$ cat config.mk
export PLATFORM = ihp-sg13g2
export DESIGN_NAME = compactador_imediato
export DESIGN_NICKNAME = d
export VERILOG_FILES = /design/src/rtl/compactador_imediato_pkg.sv /design/src/rtl/compactador_imediato_verificador_faixa.sv /design/src/rtl/compactador_imediato.sv
export SDC_FILE = /design/constraint.sdc
export NUM_CORES = 1
export LEC_CHECK = 0
export ABC_AREA = 1
export BUFFER_PORTS_ARGS = -buffer_cell sg13g2_buf_1
export CAP_MARGIN = 10
export CELL_PAD_IN_SITES_DETAIL_PLACEMENT = 1
export CELL_PAD_IN_SITES_GLOBAL_PLACEMENT = 2
export CORE_ASPECT_RATIO = 0.8
export CORE_MARGIN = 17
export CORE_UTILIZATION = 30
export DETAILED_ROUTE_END_ITERATION = 16
export PLACE_DENSITY_LB_ADDON = 0.1
export SLEW_MARGIN = 10
export SYNTH_ARGS = -nofsm -noshare
export SYNTH_HDL_FRONTEND = slang
export SYNTH_SLANG_ARGS = --single-unit
$ cat constraint.sdc
create_clock -name clock -period 0.95 [get_ports clock]
set_input_delay 0.285 -clock clock [delete_from_list [all_inputs] [get_ports clock]]
set_output_delay 0.285 -clock clock [all_outputs]
set_load 0.01 [all_outputs]
$ cat src/rtl/compactador_imediato_pkg.sv
// Shared definitions for the immediate-field narrowing block: format codes,
// field widths and the default overflow-counter width.
package compactador_imediato_pkg;

    localparam logic [1:0] FMT_20   = 2'b00;
    localparam logic [1:0] FMT_14   = 2'b01;
    localparam logic [1:0] FMT_15   = 2'b10;
    localparam logic [1:0] FMT_AUTO = 2'b11;

    localparam int LARG_20 = 20;
    localparam int LARG_14 = 14;
    localparam int LARG_15 = 15;

    localparam int LARG_CONT_PADRAO = 8;

endpackage

$ cat src/rtl/compactador_imediato_verificador_faixa.sv
// Range checker: reports whether a 32-bit signed value is representable in
// a LARGURA-bit two's-complement field. The value fits exactly when
// sign-extending its low LARGURA bits gives the original value back.
module verificador_faixa #(
    parameter int LARGURA = 20
) (
    input  logic signed [31:0] entrada,
    output logic               cabe
);

    logic [31:0] w_estendido;

    assign w_estendido = {{(32-LARGURA){entrada[LARGURA-1]}}, entrada[LARGURA-1:0]};
    assign cabe        = (entrada == w_estendido);

endmodule

$ cat src/rtl/compactador_imediato.sv
// Two-stage valid/ready pipeline that narrows 32-bit signed values into the
// 20/14/15-bit immediate fields, either checking a fixed format or picking
// the narrowest fitting one, with a saturating count of overflowing results.
module compactador_imediato
    import compactador_imediato_pkg::*;
#(
    parameter int LARG_CONT = LARG_CONT_PADRAO
) (
    input  logic                 clock,
    input  logic                 reset_n,
    input  logic signed [31:0]   entrada,
    input  logic [1:0]           selecao,
    input  logic                 entrada_valida,
    output logic                 entrada_pronta,
    output logic [19:0]          saida,
    output logic [1:0]           saida_selecao,
    output logic                 estouro,
    output logic                 saida_valida,
    input  logic                 saida_pronta,
    input  logic                 limpa_contador,
    output logic [LARG_CONT-1:0] contador_estouro
);

    // Increment that sticks at the all-ones value instead of wrapping.
    function automatic logic [LARG_CONT-1:0] sat_inc(input logic [LARG_CONT-1:0] v);
        if (&v) begin
            return v;
        end
        return v + 1'b1;
    endfunction

    logic                 w_cabe20;
    logic                 w_cabe14;
    logic                 w_cabe15;
    logic                 w_s1_carrega;
    logic                 w_s2_carrega;
    logic                 w_aceita;
    logic                 w_transfere;
    logic [1:0]           w_sel;
    logic                 w_est;
    logic [19:0]          w_saida;

    logic                 r_vld_p1;
    logic [19:0]          r_campo_p1;
    logic [1:0]           r_sel_p1;
    logic                 r_cabe20_p1;
    logic                 r_cabe14_p1;
    logic                 r_cabe15_p1;

    logic                 r_vld_p2;
    logic [19:0]          r_saida_p2;
    logic [1:0]           r_sel_p2;
    logic                 r_est_p2;

    logic [LARG_CONT-1:0] r_cont;

    verificador_faixa #(.LARGURA(LARG_20)) u_faixa20 (.entrada(entrada), .cabe(w_cabe20));
    verificador_faixa #(.LARGURA(LARG_14)) u_faixa14 (.entrada(entrada), .cabe(w_cabe14));
    verificador_faixa #(.LARGURA(LARG_15)) u_faixa15 (.entrada(entrada), .cabe(w_cabe15));

    assign w_s2_carrega   = !r_vld_p2 || saida_pronta;
    assign w_s1_carrega   = !r_vld_p1 || w_s2_carrega;
    assign entrada_pronta = w_s1_carrega;
    assign w_aceita       = entrada_valida && w_s1_carrega;
    assign w_transfere    = r_vld_p2 && saida_pronta;

    // ---- stage 1: capture the low field bits, requested format and fit flags
    // Stage 1 valid flag: refilled whenever the stage is free to load.
    always_ff @(posedge clock or negedge reset_n) begin
        if (!reset_n) begin
            r_vld_p1 <= 1'b0;
        end else if (w_s1_carrega) begin
            r_vld_p1 <= entrada_valida;
        end
    end

    // Stage 1 data: only the bits the output can use; the rest live in the flags.
    always_ff @(posedge clock) begin
        if (w_aceita) begin
            r_campo_p1  <= entrada[19:0];
            r_sel_p1    <= selecao;
            r_cabe20_p1 <= w_cabe20;
            r_cabe14_p1 <= w_cabe14;
            r_cabe15_p1 <= w_cabe15;
        end
    end

    // Format resolution and field extraction from the stage-1 contents.
    always_comb begin
        w_sel   = r_sel_p1;
        w_est   = 1'b0;
        w_saida = 20'd0;
        case (r_sel_p1)
            FMT_20: w_est = !r_cabe20_p1;
            FMT_14: w_est = !r_cabe14_p1;
            FMT_15: w_est = !r_cabe15_p1;
            FMT_AUTO: begin
                if (r_cabe14_p1) begin
                    w_sel = FMT_14;
                end else if (r_cabe15_p1) begin
                    w_sel = FMT_15;
                end else begin
                    w_sel = FMT_20;
                    w_est = !r_cabe20_p1;
                end
            end
            default: w_est = 1'b0;
        endcase
        case (w_sel)
            FMT_14:  w_saida = {6'd0, r_campo_p1[13:0]};
            FMT_15:  w_saida = {5'd0, r_campo_p1[14:0]};
            default: w_saida = r_campo_p1;
        endcase
    end

    // ---- stage 2: output register, held while the consumer stalls
    // Stage 2 valid flag and result, loaded when empty or transferring.
    always_ff @(posedge clock or negedge reset_n) begin
        if (!reset_n) begin
            r_vld_p2   <= 1'b0;
            r_saida_p2 <= 20'd0;
            r_sel_p2   <= 2'b00;
            r_est_p2   <= 1'b0;
        end else if (w_s2_carrega) begin
            r_vld_p2 <= r_vld_p1;
            if (r_vld_p1) begin
                r_saida_p2 <= w_saida;
                r_sel_p2   <= w_sel;
                r_est_p2   <= w_est;
            end
        end
    end

    // Overflow counter: clear wins, otherwise count overflowing transfers.
    always_ff @(posedge clock or negedge reset_n) begin
        if (!reset_n) begin
            r_cont <= '0;
        end else if (limpa_contador) begin
            r_cont <= '0;
        end else if (w_transfere && r_est_p2) begin
            r_cont <= sat_inc(r_cont);
        end
    end

    assign saida            = r_saida_p2;
    assign saida_selecao    = r_sel_p2;
    assign estouro          = r_est_p2;
    assign saida_valida     = r_vld_p2;
    assign contador_estouro = r_cont;

endmodule

Yosys cells after proc, flatten, opt, wreduce, memory -nomap -nowiden --
Index checks and enable logic that the tools add are counted.
Operators by class: equal/unequal tests 9, reductions and logical operators 15, mux-type cells 13, add/subtract/negate cells 1
Operators by type and width (count):
- 20-bit case mux with 2 select lines | 1
- 8-bit two-way mux | 3
- 18-bit equality test | 1
- 17-bit equality test | 1
- 12-bit equality test | 1
- 8-bit by 1-bit adder with 8-bit output (second input constant) | 1
- 8-bit AND reduction | 1
- 2-bit equality test (second input constant) | 3
- 2-bit two-way mux | 3
- 1-bit logical NOT | 5
- 1-bit two-way mux | 5
- 2-bit by 1-bit equality test with 1-bit output (second input constant) | 2
- 1-bit case mux with 4 select lines | 1
- 2-bit AND reduction | 2
- 1-bit logical AND | 3
- 3-bit inequality test (second input constant) | 1
- 2-bit logical NOT | 1
- 1-bit logical OR | 2
- 2-bit nonzero test | 1
Word-level totals: input bits 39, output and inout port bits 33, register bits 58, logic and storage cells 49

Logic depth before layout (Yosys ltp) --
Gate-level depths: netlist of run 1.
depth in word-level cells 7, gate-level depth with buffers 7, depth with buffers taken out 7

Cells and area by module --
Synthesis of run 1 repeated with hierarchy kept, for this count alone.
Second synthesis, totals: cell total of the unflattened synthesis 328, area total of the unflattened synthesis 5187.4 µm²
By module, submodules not included:
- compactador_imediato | cells an instance 237, area each 4401.7 µm², instances 1
- verificador_faixa at u_faixa14 | cells an instance 34, area each 310.3 µm², instances 1
- verificador_faixa at u_faixa15 | cells an instance 33, area each 277.6 µm², instances 1
- verificador_faixa at u_faixa20 | cells an instance 24, area each 197.8 µm², instances 1

Least setup slack after synthesis of run 1 --
OpenSTA, ideal clock, no wires.
path kind input to register, start point input saida_pronta, end point register r_campo_p1[10], setup slack -110 ps, buffers on the path 2, data arrival time 934 ps, cell stages on the path 6, path through inv_1 -> nand3_1 -> nand2_1 -> buf_2 -> buf_1 -> a21oi_1
Between the ends: word-level cells in the longest chain between the ends 3
Ends and longest elaborated chain:
- start: declaration | line compactador_imediato.sv:19 | input logic saida_pronta,
- 1-bit logical OR | line compactador_imediato.sv:61 | assign w_s2_carrega = !r_vld_p2 || saida_pronta;
- 1-bit logical OR | line compactador_imediato.sv:62 | assign w_s1_carrega = !r_vld_p1 || w_s2_carrega;
- net entrada_pronta | line compactador_imediato.sv:14 | output logic entrada_pronta,
- 1-bit logical AND | line compactador_imediato.sv:64 | assign w_aceita = entrada_valida && w_s1_carrega;
- end signal: assignment | line compactador_imediato.sv:80 | r_campo_p1 <= entrada[19:0];
- end: declaration | line compactador_imediato.sv:44 | logic [19:0] r_campo_p1;
The timed path passes the listed nets, and every way through them passes these cells. A chain may end at the register's enable or synchronous reset.

Worst setup path in the final report of run 1 --
start point register r_cont[0] (netlist: contador_estouro[0]), end point output contador_estouro[0]
RTL lines:
- start: declaration | line compactador_imediato.sv:55 | logic [LARG_CONT-1:0] r_cont;
- start signal: assignment | line compactador_imediato.sv:141 | r_cont <= sat_inc(r_cont);
- end: declaration | line compactador_imediato.sv:21 | output logic [LARG_CONT-1:0] contador_estouro
No word-level cell between the ends.

==> impl_metrics.csv, run 1 <==
group,metric,value,unit
route,wire_per_inst,21.2,um
route,drtIter0Drc,87,
worst_setup_path,critPathKind,"flip-flop to output pin",
worst_setup_path,cp-start-kind,"flip-flop",
logic_synthesis,synth_cells,299,
clocking,cts.sinks,58,
worst_setup_path,worstReg2RegEnd,"contador_estouro[2]$_DFFE_PN0P_",
route,drt-metal2-wl,5580,um
cells_and_area,final_common_cell,"buf_1",
sta,skew,0.0141,ns
placed_design,numPortBuffers,71,
cells_and_area,fin_cells,492,
worst_setup_path,cp.arrival,0.79,ns
logic_synthesis,yosysWarnings,1,
clocking,clockBufferDepth,2,
floorplan,taps,0,
logic_synthesis,synth_cell_types,22,
sta,maxSlewViolCount,0,
min_path,hold_path.class,"input port to flip-flop",
cells_and_area,final_cell_area,7170,um2
worst_setup_path,cp.required,0.66,ns
global_routing,grtUsageTotal,5.87,%
placed_design,pre_cts_ws,-0.0988,ns
route,dr_wl_metal4,9,um
floorplan,dieArea,25600,um2
logic_synthesis,synthDominantCellAreaShare,59.8,%
clocking,cts_tree,"done",
floorplan,die_h,147,um
sta,finalSetupViolCount,11,
clocking,cts_buffers,17,
clocking,clk_latency,0.30,ns
cells_and_area,area_growth,51.0,%
min_path,hold-path-cell-count,3,
min_path,hold_path_end,"r_campo_p1[1]$_DFFE_PP_",
route,metal3WireLength,4860,um
global_routing,grt_max_degree,17,
sta,tightest_slew,0.199,ns
global_routing,grt_overflow_total,0,
sta,tns,-0.682,ns
cells_and_area,drive_above_1_share,16.9,%
power,power.leakage,521,nW
worst_setup_path,timing.critical_path.to_type,"output pin",
power,vdd_drop_max,14.0,mV
worst_setup_path,crit_start,"contador_estouro[0]$_DFFE_PN0P_",
logic_synthesis,synthTopCellsByArea,"dfrbpq_1, nand2_1, o21ai_1",
sta,timing.final.crit_share,113,%
sta,max_freq,0.933,GHz
worst_setup_path,r2r_start,"contador_estouro[2]$_DFFE_PN0P_",
floorplan,die_w,175,um
sta,hold_viol,0,
power,p_per_area,1210,nW/um2
global_routing,antenna_found_initial,0,
sta,drv_fanout,1,
logic_synthesis,syn_area,4750,um2
floorplan,rows,29,
worst_setup_path,worstRegToRegCells,7,
global_routing,grt_first_pass_wirelength,17000,um
logic_synthesis,syn_area_per_cell,15.9,um2
route,ant_nets,0,
logic_synthesis,synth-seq-cells,58,
outcome,violations,"max-fanout violations, negative setup slack",
placed_design,place_area,6030,um2
route,remaining_drc_errors,0,
cells_and_area,layout_common_cells,"buf_1, dfrbpq_1, nand2_1",
cells_and_area,n_antenna_cell,0,
logic_synthesis,synth-seq-area-share,59.8,%
outcome,outcome,"finished with violations",
placed_design,gp_congestion,0.504,
floorplan,io_pins,72,
sta,finalCriticalPeriod,1.07,ns
worst_setup_path,path_max_fanout,5,
sta,rsz0062_at_grt,"true",
floorplan,initial_utilization,30.9,%
route,vias,2408,
placed_design,dpl.hpwl,8130,um
sta,relSlewSlack,92.1,%
clocking,cts.htree.levels,4,
logic_synthesis,yosys.area.top_type,"dfrbpq_1",
floorplan,coreArea,15400,um2
route,wl,10500,um
clocking,cts.clk_slew.worst_paths,0.03,ns
flow_run,cap_violations,0,
global_routing,grt_pass1_vias,2763,
cells_and_area,nets,518,
placed_design,placed_cells,448,
worst_setup_path,r2r_slack,-0.07,ns
min_path,hold_start,"entrada[1]",
route,vias_per_cell,4.89,
cells_and_area,fillers,1072,
route,drtPass1Iterations,4,
clocking,root_buffer,"buf_8",
sta,fin_ws,-0.122,ns
## Yosys cell counts
library cell and instances:
nand2b_1 4, dfrbpq_1 58, tiehi 1, nor3_1 8, inv_1 40, nand2_1 56, and3_1 1, o21ai_1 32
a21oi_1 21, nand2_2 2, mux2_1 1, nand3b_1 1, and2_1 1, nand4_1 5, nor2b_1 1, buf_1 8
buf_2 1, nand3_1 22, inv_2 1, nor2_1 31, nor3_2 1, nor4_1 3
## worst max-delay path, stage by stage, from the launching register on
cell	delay [ns]
dfrbpq_2	0.19
buf_1	0.09
buf_8	0.08
buf_8	0.07
buf_8	0.07
## worst max-delay path by stage
stage	depth (start not counted)	slack (ns)	to
finish	4	-0.12	contador_estouro[0]
global route	7	-0.20	contador_estouro[0]$_DFFE_PN0P_
CTS	3	-0.09	entrada_pronta
detailed placement	7	-0.1	r_cabe20_p1$_DFFE_PP_
global placement	7	-0.09	r_cabe20_p1$_DFFE_PP_
floorplan	7	-0.07	contador_estouro[1]$_DFFE_PN0P_
## cells by family after synthesis
logic type | count (synthesis) | synth area share, %
simple gates | 136 | 23.3
flops | 58 | 59.8
buf+inv | 50 | 6.15
compound gates | 53 | 10.1
mux | 1 | 0.382
other cells | 1 | 0.153
## area by class of cell
type                    count  area, um2  share of cell area, %
flip-flops and latches     58       2850                   39.8
multi-input cells         190       1650                   23.0
repair buffers            146       1410                   19.7
clock buffers              26        815                   11.4
inverters                  41        227                   3.16
tie cells                  25        181                   2.53
clock inverters             6       32.7                  0.455
## timing repair
item	4_1_cts	5_1_grt
setup buffers	7	7
resized for setup	23	19
setup endpoints to repair	15	26
hold buffers	0	0
pin swaps	6	4
## per-layer routing
metal	vias up	part of all wire (%)	global-route usage, %
Metal5	-	0	0
Metal4	0	0.086	0
Metal3	3	47	9.65
Metal2	1035	53	14.4
Metal1	1370	-	-
## metrics by stage
step                util, %  total power [mW]  hold slack [ns]
global route           46.7              9.04            0.138
global placement       39.3              4.97            0.275
floorplan                 -              4.45            0.268
detailed placement     39.3              4.99            0.278
finish                 46.7              8.66            0.172
CTS                    45.6              8.70            0.161
## power by group
part / internal [mW] / switching [mW]
Combinational: 0.504 / 0.547
Clock: 2.64 / 0.967
Sequential: 3.87 / 0.140
Total: 7.01 / 1.65
## sequential cells by signal, summed over array words and instances, names as in the netlist, 2 cells and up
name and cells:
contador_estouro 8, r_campo_p1 20, r_sel_p1 2, saida 20
saida_selecao 2
(Power assumes the default switching activity.)
==> inputs of run 2 (changes only) <==
Settings changed: CORE_UTILIZATION 30 to 35.
Clock period 0.95 ns to 1.3 ns, I/O delays scaled along.
==> run 2 against run 1 <==
Compared with the run above:
- the flow finishes with violations (max-fanout violations)
- sequential share of layout area is 6.5 points higher
- clock skew down 0.0086 ns
- sequential power decreased by 27%
- first-iteration DRC count unchanged
==> impl_metrics.csv, run 2 (synthesis results as in run 1) <==
group,metric,value,unit
worst_setup_path,path_max_fanout,4,
cells_and_area,fillers,949,
power,p_per_area,815,nW/um2
clocking,cts.htree.levels,4,
sta,timing.final.crit_share,92.8,%
placed_design,placed_cells,415,
global_routing,grtUsageTotal,5.97,%
flow_run,cap_violations,0,
route,dr_wl_metal4,7,um
cells_and_area,layout_common_cells,"buf_1, dfrbpq_1, nand2_1",
placed_design,numPortBuffers,71,
floorplan,rows,27,
power,vdd_drop_max,6.84,mV
worst_setup_path,critPathKind,"flip-flop to output pin",
placed_design,dpl.hpwl,7640,um
floorplan,taps,0,
global_routing,antenna_found_initial,0,
outcome,outcome,"finished with violations",
floorplan,io_pins,72,
clocking,clockBufferDepth,2,
min_path,hold_path.class,"input port to flip-flop",
route,drtIter0Drc,87,
sta,finalSetupViolCount,0,
clocking,cts.clk_slew.worst_paths,0.03,ns
route,wl,9430,um
clocking,cts.sinks,58,
route,metal3WireLength,4580,um
clocking,cts_tree,"done",
clocking,cts_buffers,17,
outcome,violations,"max-fanout violations",
global_routing,grt_overflow_total,0,
clocking,clk_latency,0.33,ns
sta,skew,0.00545,ns
floorplan,dieArea,22700,um2
sta,finalCriticalPeriod,1.21,ns
route,vias_per_cell,5.13,
cells_and_area,drive_above_1_share,7.21,%
floorplan,die_h,138,um
clocking,root_buffer,"buf_4",
route,remaining_drc_errors,0,
worst_setup_path,cp-start-kind,"flip-flop",
floorplan,die_w,164,um
sta,max_freq,0.829,GHz
sta,tns,0,ns
cells_and_area,area_growth,29.2,%
sta,hold_viol,0,
route,drtPass1Iterations,4,
cells_and_area,n_antenna_cell,0,
route,wire_per_inst,21.2,um
global_routing,grt_first_pass_wirelength,15500,um
floorplan,coreArea,13200,um2
global_routing,grt_max_degree,17,
placed_design,gp_congestion,0.498,
route,ant_nets,0,
route,vias,2276,
power,power.leakage,430,nW
sta,relSlewSlack,90.9,%
cells_and_area,nets,479,
sta,tightest_slew,0.228,ns
worst_setup_path,cp.arrival,0.82,ns
sta,maxSlewViolCount,0,
cells_and_area,fin_cells,444,
sta,rsz0062_at_grt,"false",
route,drt-metal2-wl,4840,um
global_routing,grt_pass1_vias,2607,
cells_and_area,final_common_cell,"buf_1",
floorplan,initial_utilization,35.9,%
worst_setup_path,timing.critical_path.to_type,"output pin",
worst_setup_path,cp.required,0.91,ns
sta,drv_fanout,1,
-- run 2: cell types whose count changed in the layout (fill, tap and decap cells not counted), moves of 6 or more --
| cell | previous run | this run |
|---|---|---|
| buf_1 | 110 | 96 |
| buf_2 | 25 | 7 |
| buf_16 | 16 | 0 |
| nand2_2 | 9 | 2 |
| dfrbpq_1 | 52 | 58 |
| nand2_1 | 49 | 56 |
| dfrbpq_2 | 6 | 0 |
-- run 2: path summary, 6_finish.rpt --
check / cells past startpoint / from / slack (ns) / to
hold reg to reg: 2 / saida[12]$_DFFE_PN0P_ / 0.29 / saida[12]$_DFFE_PN0P_
setup / recovery: 3 / saida_valida$_DFFE_PN0P_ / 0.09 / entrada_pronta
hold / removal: 3 / entrada[9] / 0.23 / r_campo_p1[9]$_DFFE_PP_
min in group asynchronous: 1 / reset_n / 0.39 / contador_estouro[4]$_DFFE_PN0P_
max in group asynchronous: 2 / reset_n / 0.61 / estouro$_DFFE_PN0P_
setup reg to reg: 7 / contador_estouro[0]$_DFFE_PN0P_ / 0.17 / contador_estouro[1]$_DFFE_PN0P_
-- run 2: metal layers --
| metal | global-route usage (%) | share of wire (%) | up-vias |
|---|---|---|---|
| Metal1 | - | - | 1280 |
| Metal2 | 13.5 | 51 | 992 |
| Metal3 | 10.6 | 49 | 4 |
| Metal4 | 0 | 0.074 | 0 |
| Metal5 | 0 | 0 | - |
-- run 2: timing repair --
| item | in CTS | in global routing |
|---|---|---|
| endpoints found under the setup margin | 0 | 6 |
| hold buffers | 0 | 0 |
| endpoints found under the hold margin | 0 | 0 |
| resized for setup | 0 | 0 |
| setup buffers | 0 | 6 |
-- run 2: area by class of cell --
cell class / count / area, um2 / area share, %
timing repair buffer: 107 / 855 / 13.9
clock inverter: 6 / 32.7 / 0.532
sequential: 58 / 2840 / 46.3
tie: 25 / 181 / 2.96
inverter: 41 / 225 / 3.67
clock buffer: 17 / 392 / 6.39
multi-input combinational: 190 / 1610 / 26.2
-- run 2: power breakdown --
part	switching [mW]	internal (mW)
registers	0.103	2.82
logic	0.367	0.251
clock network	0.525	0.938
total	0.995	4.01
-- run 2: worst max-delay path, cell delays in order, from the launching register on --
cell and delay (ns):
dfrbpq_1 0.21, nand3_1 0.09, buf_1 0.09, buf_1 0.09
-- run 2: per-stage QoR --
step	setup slack (ns)	area [um2]	utilization, %	total power [mW]	hold WS, ns
2_1_floorplan	0.135	4920	-	3.24	0.268
3_3_place_gp	0.0551	5670	42.8	3.55	0.276
3_5_place_dp	0.0264	5670	42.8	3.57	0.281
4_1_cts	0.0126	6090	46.0	5.05	0.224
5_1_grt	0.0147	6130	46.4	5.24	0.216
6_report	0.0940	6130	46.4	5.00	0.235
==> inputs of run 3 (changes only) <==
Settings changed: CORE_ASPECT_RATIO 0.8 to unset, PLACE_DENSITY set to 0.79, PLACE_DENSITY_LB_ADDON 0.1 to unset.
==> run 3 against run 2 <==
Compared with the run above:
- largest cell class unchanged
- worst hold slack better by 0.0026 ns
- via count down 1.5%
- critical endpoint unchanged
- power up 0.17%
- highest routed layer unchanged
- die area down 0.22%
- clock power about the same
- largest power group unchanged
- non-clock buffer count unchanged
- the run still ends with max-fanout violations unresolved
==> impl_metrics.csv, run 3 (synthesis results as in run 1) <==
group,metric,value,unit
outcome,outcome,"finished with violations",
outcome,violations,"max-fanout violations",
worst_setup_path,cpPeakStageDelay,0.20,ns
sta,skew,0.00394,ns
global_routing,antenna_found_initial,0,
sta,fin_ws,0.0938,ns
min_path,hold_path.class,"input port to flip-flop",
cells_and_area,drive_above_1_share,8.78,%
route,ant_nets,0,
floorplan,taps,0,
placed_design,numPortBuffers,71,
worst_setup_path,path_max_fanout,4,
worst_setup_path,critPathSlowestCell,"dfrbpq_2",
floorplan,coreArea,13200,um2
clocking,cts_tree,"done",
worst_setup_path,crit_path_frequent_cell,"buf_2",
worst_setup_path,cp.required,0.91,ns
route,wl,9490,um
sta,drv_fanout,1,
worst_setup_path,path_cells,"nand3_1 -> buf_2 -> buf_2",
placed_design,dpl.hpwl,7600,um
power,p_total,5.01,mW
floorplan,die_h,150,um
route,vias,2242,
global_routing,grt_overflow_total,0,
route,wire_per_inst,21.4,um
clocking,clk_latency,0.33,ns
worst_setup_path,critPathKind,"flip-flop to output pin",
global_routing,grtUsageTotal,6.19,%
cells_and_area,layout_common_cells,"buf_1, dfrbpq_1, nand2_1",
global_routing,grt_max_degree,17,
floorplan,io_pins,72,
power,p_per_area,809,nW/um2
floorplan,initial_utilization,36.0,%
cells_and_area,nets,479,
floorplan,dieArea,22600,um2
floorplan,rows,30,
cells_and_area,area_growth,30.3,%
global_routing,grt_first_pass_wirelength,15500,um
route,remaining_drc_errors,0,
worst_setup_path,r2r_slack,0.12,ns
sta,maxSlewViolCount,0,
flow_run,cap_violations,0,
worst_setup_path,cp-start-kind,"flip-flop",
sta,relSlewSlack,89.7,%
placed_design,pre_cts_ws,0.0333,ns
power,power.leakage,427,nW
placed_design,gp_congestion,0.528,
sta,hold_viol,0,
global_routing,grt_pass1_vias,2560,
sta,rsz0062_at_grt,"true",
clocking,cts_hold_buf,0,
clocking,root_buffer,"buf_4",
clocking,cts.sinks,58,
cells_and_area,final_cell_area,6190,um2
route,drtPass1Iterations,4,
cells_and_area,n_antenna_cell,0,
sta,timing.final.crit_share,92.8,%
sta,finalCriticalPeriod,1.21,ns
clocking,cts.htree.levels,4,
sta,tightest_slew,0.258,ns
route,drtIter0Drc,93,
sta,finalSetupViolCount,0,
clocking,clockBufferDepth,2,
route,vias_per_cell,5.05,
clocking,cts_buffers,17,
worst_setup_path,cp.arrival,0.82,ns
placed_design,place_area,5660,um2
sta,max_freq,0.829,GHz
cells_and_area,final_common_cell,"buf_1",
floorplan,die_w,150,um
power,vdd_drop_max,11.4,mV
clocking,cts.clk_slew.worst_paths,0.03,ns
worst_setup_path,timing.critical_path.to_type,"output pin",
[run 3: cell count changes in the layout (fill, tap and decap cells not counted)]
cell      previous run  this run
nand2_1             56        55
buf_1               96        91
dfrbpq_1            58        57
nand2_2              2         3
buf_4                1         3
buf_8               20        22
buf_2                7         8
dfrbpq_2             0         1
[run 3: layout make-up]
class	count	area, um2
Timing Repair Buffer	107	904
Clock inverter	6	32.7
Inverter	41	225
Clock buffer	17	392
Tie cell	25	181
Fill cell	936	6980
Sequential cell	58	2840
Multi-Input combinational cell	190	1610
[run 3: layer usage]
layer   vias to the layer above  wire length [um]  track usage [%]  part of all wire (%)
Metal5                        -                 0                0                     0
Metal4                        0                52                0                  0.55
Metal3                        7              4410             10.5                    47
Metal2                      951              5020             14.7                    53
Metal1                     1284                 -                -                     -
[run 3: critical path: cells and delay by family, from the launching register on]
family	cells	cell delay, ns
simple gates	1	0.11
flops	1	0.20
buf+inv	2	0.19
[run 3: through the flow]
| stage | utilization [%] | hold slack (ns) | cells | TNS, ns |
|---|---|---|---|---|
| after global placement | 43.0 | 0.275 | 413 | 0 |
| after detailed placement | 43.0 | 0.281 | 413 | 0 |
| final | 47.0 | 0.238 | 444 | 0 |
| after global routing | 47.0 | 0.205 | 444 | -0.00389 |
| after floorplan | - | 0.268 | 323 | 0 |
| after CTS | 46.5 | 0.224 | 441 | 0 |
[run 3: power by group]
group | switching, mW | internal (mW) | total [mW]
Combinational | 0.372 | 0.260 | 0.632
Clock | 0.518 | 0.938 | 1.46
Sequential | 0.102 | 2.82 | 2.92
Total | 0.992 | 4.02 | 5.01
[run 3: worst paths after layout]
| path | from | to | cells past startpoint |
|---|---|---|---|
| max reg2reg | saida_valida$_DFFE_PN0P_ | r_cabe15_p1$_DFFE_PP_ | 12 |
| min reg2reg | saida[2]$_DFFE_PN0P_ | saida[2]$_DFFE_PN0P_ | 2 |
| max | saida_valida$_DFFE_PN0P_ | entrada_pronta | 3 |
| min | entrada[5] | r_campo_p1[5]$_DFFE_PP_ | 3 |
| max in group asynchronous | reset_n | saida[1]$_DFFE_PN0P_ | 3 |
| min in group asynchronous | reset_n | contador_estouro[2]$_DFFE_PN0P_ | 1 |
[run 3: repair_timing]
item	CTS	global route
setup endpoints to repair	1	21
setup buffers	5	3
gates resized for setup	1	9
pin swaps	1	1
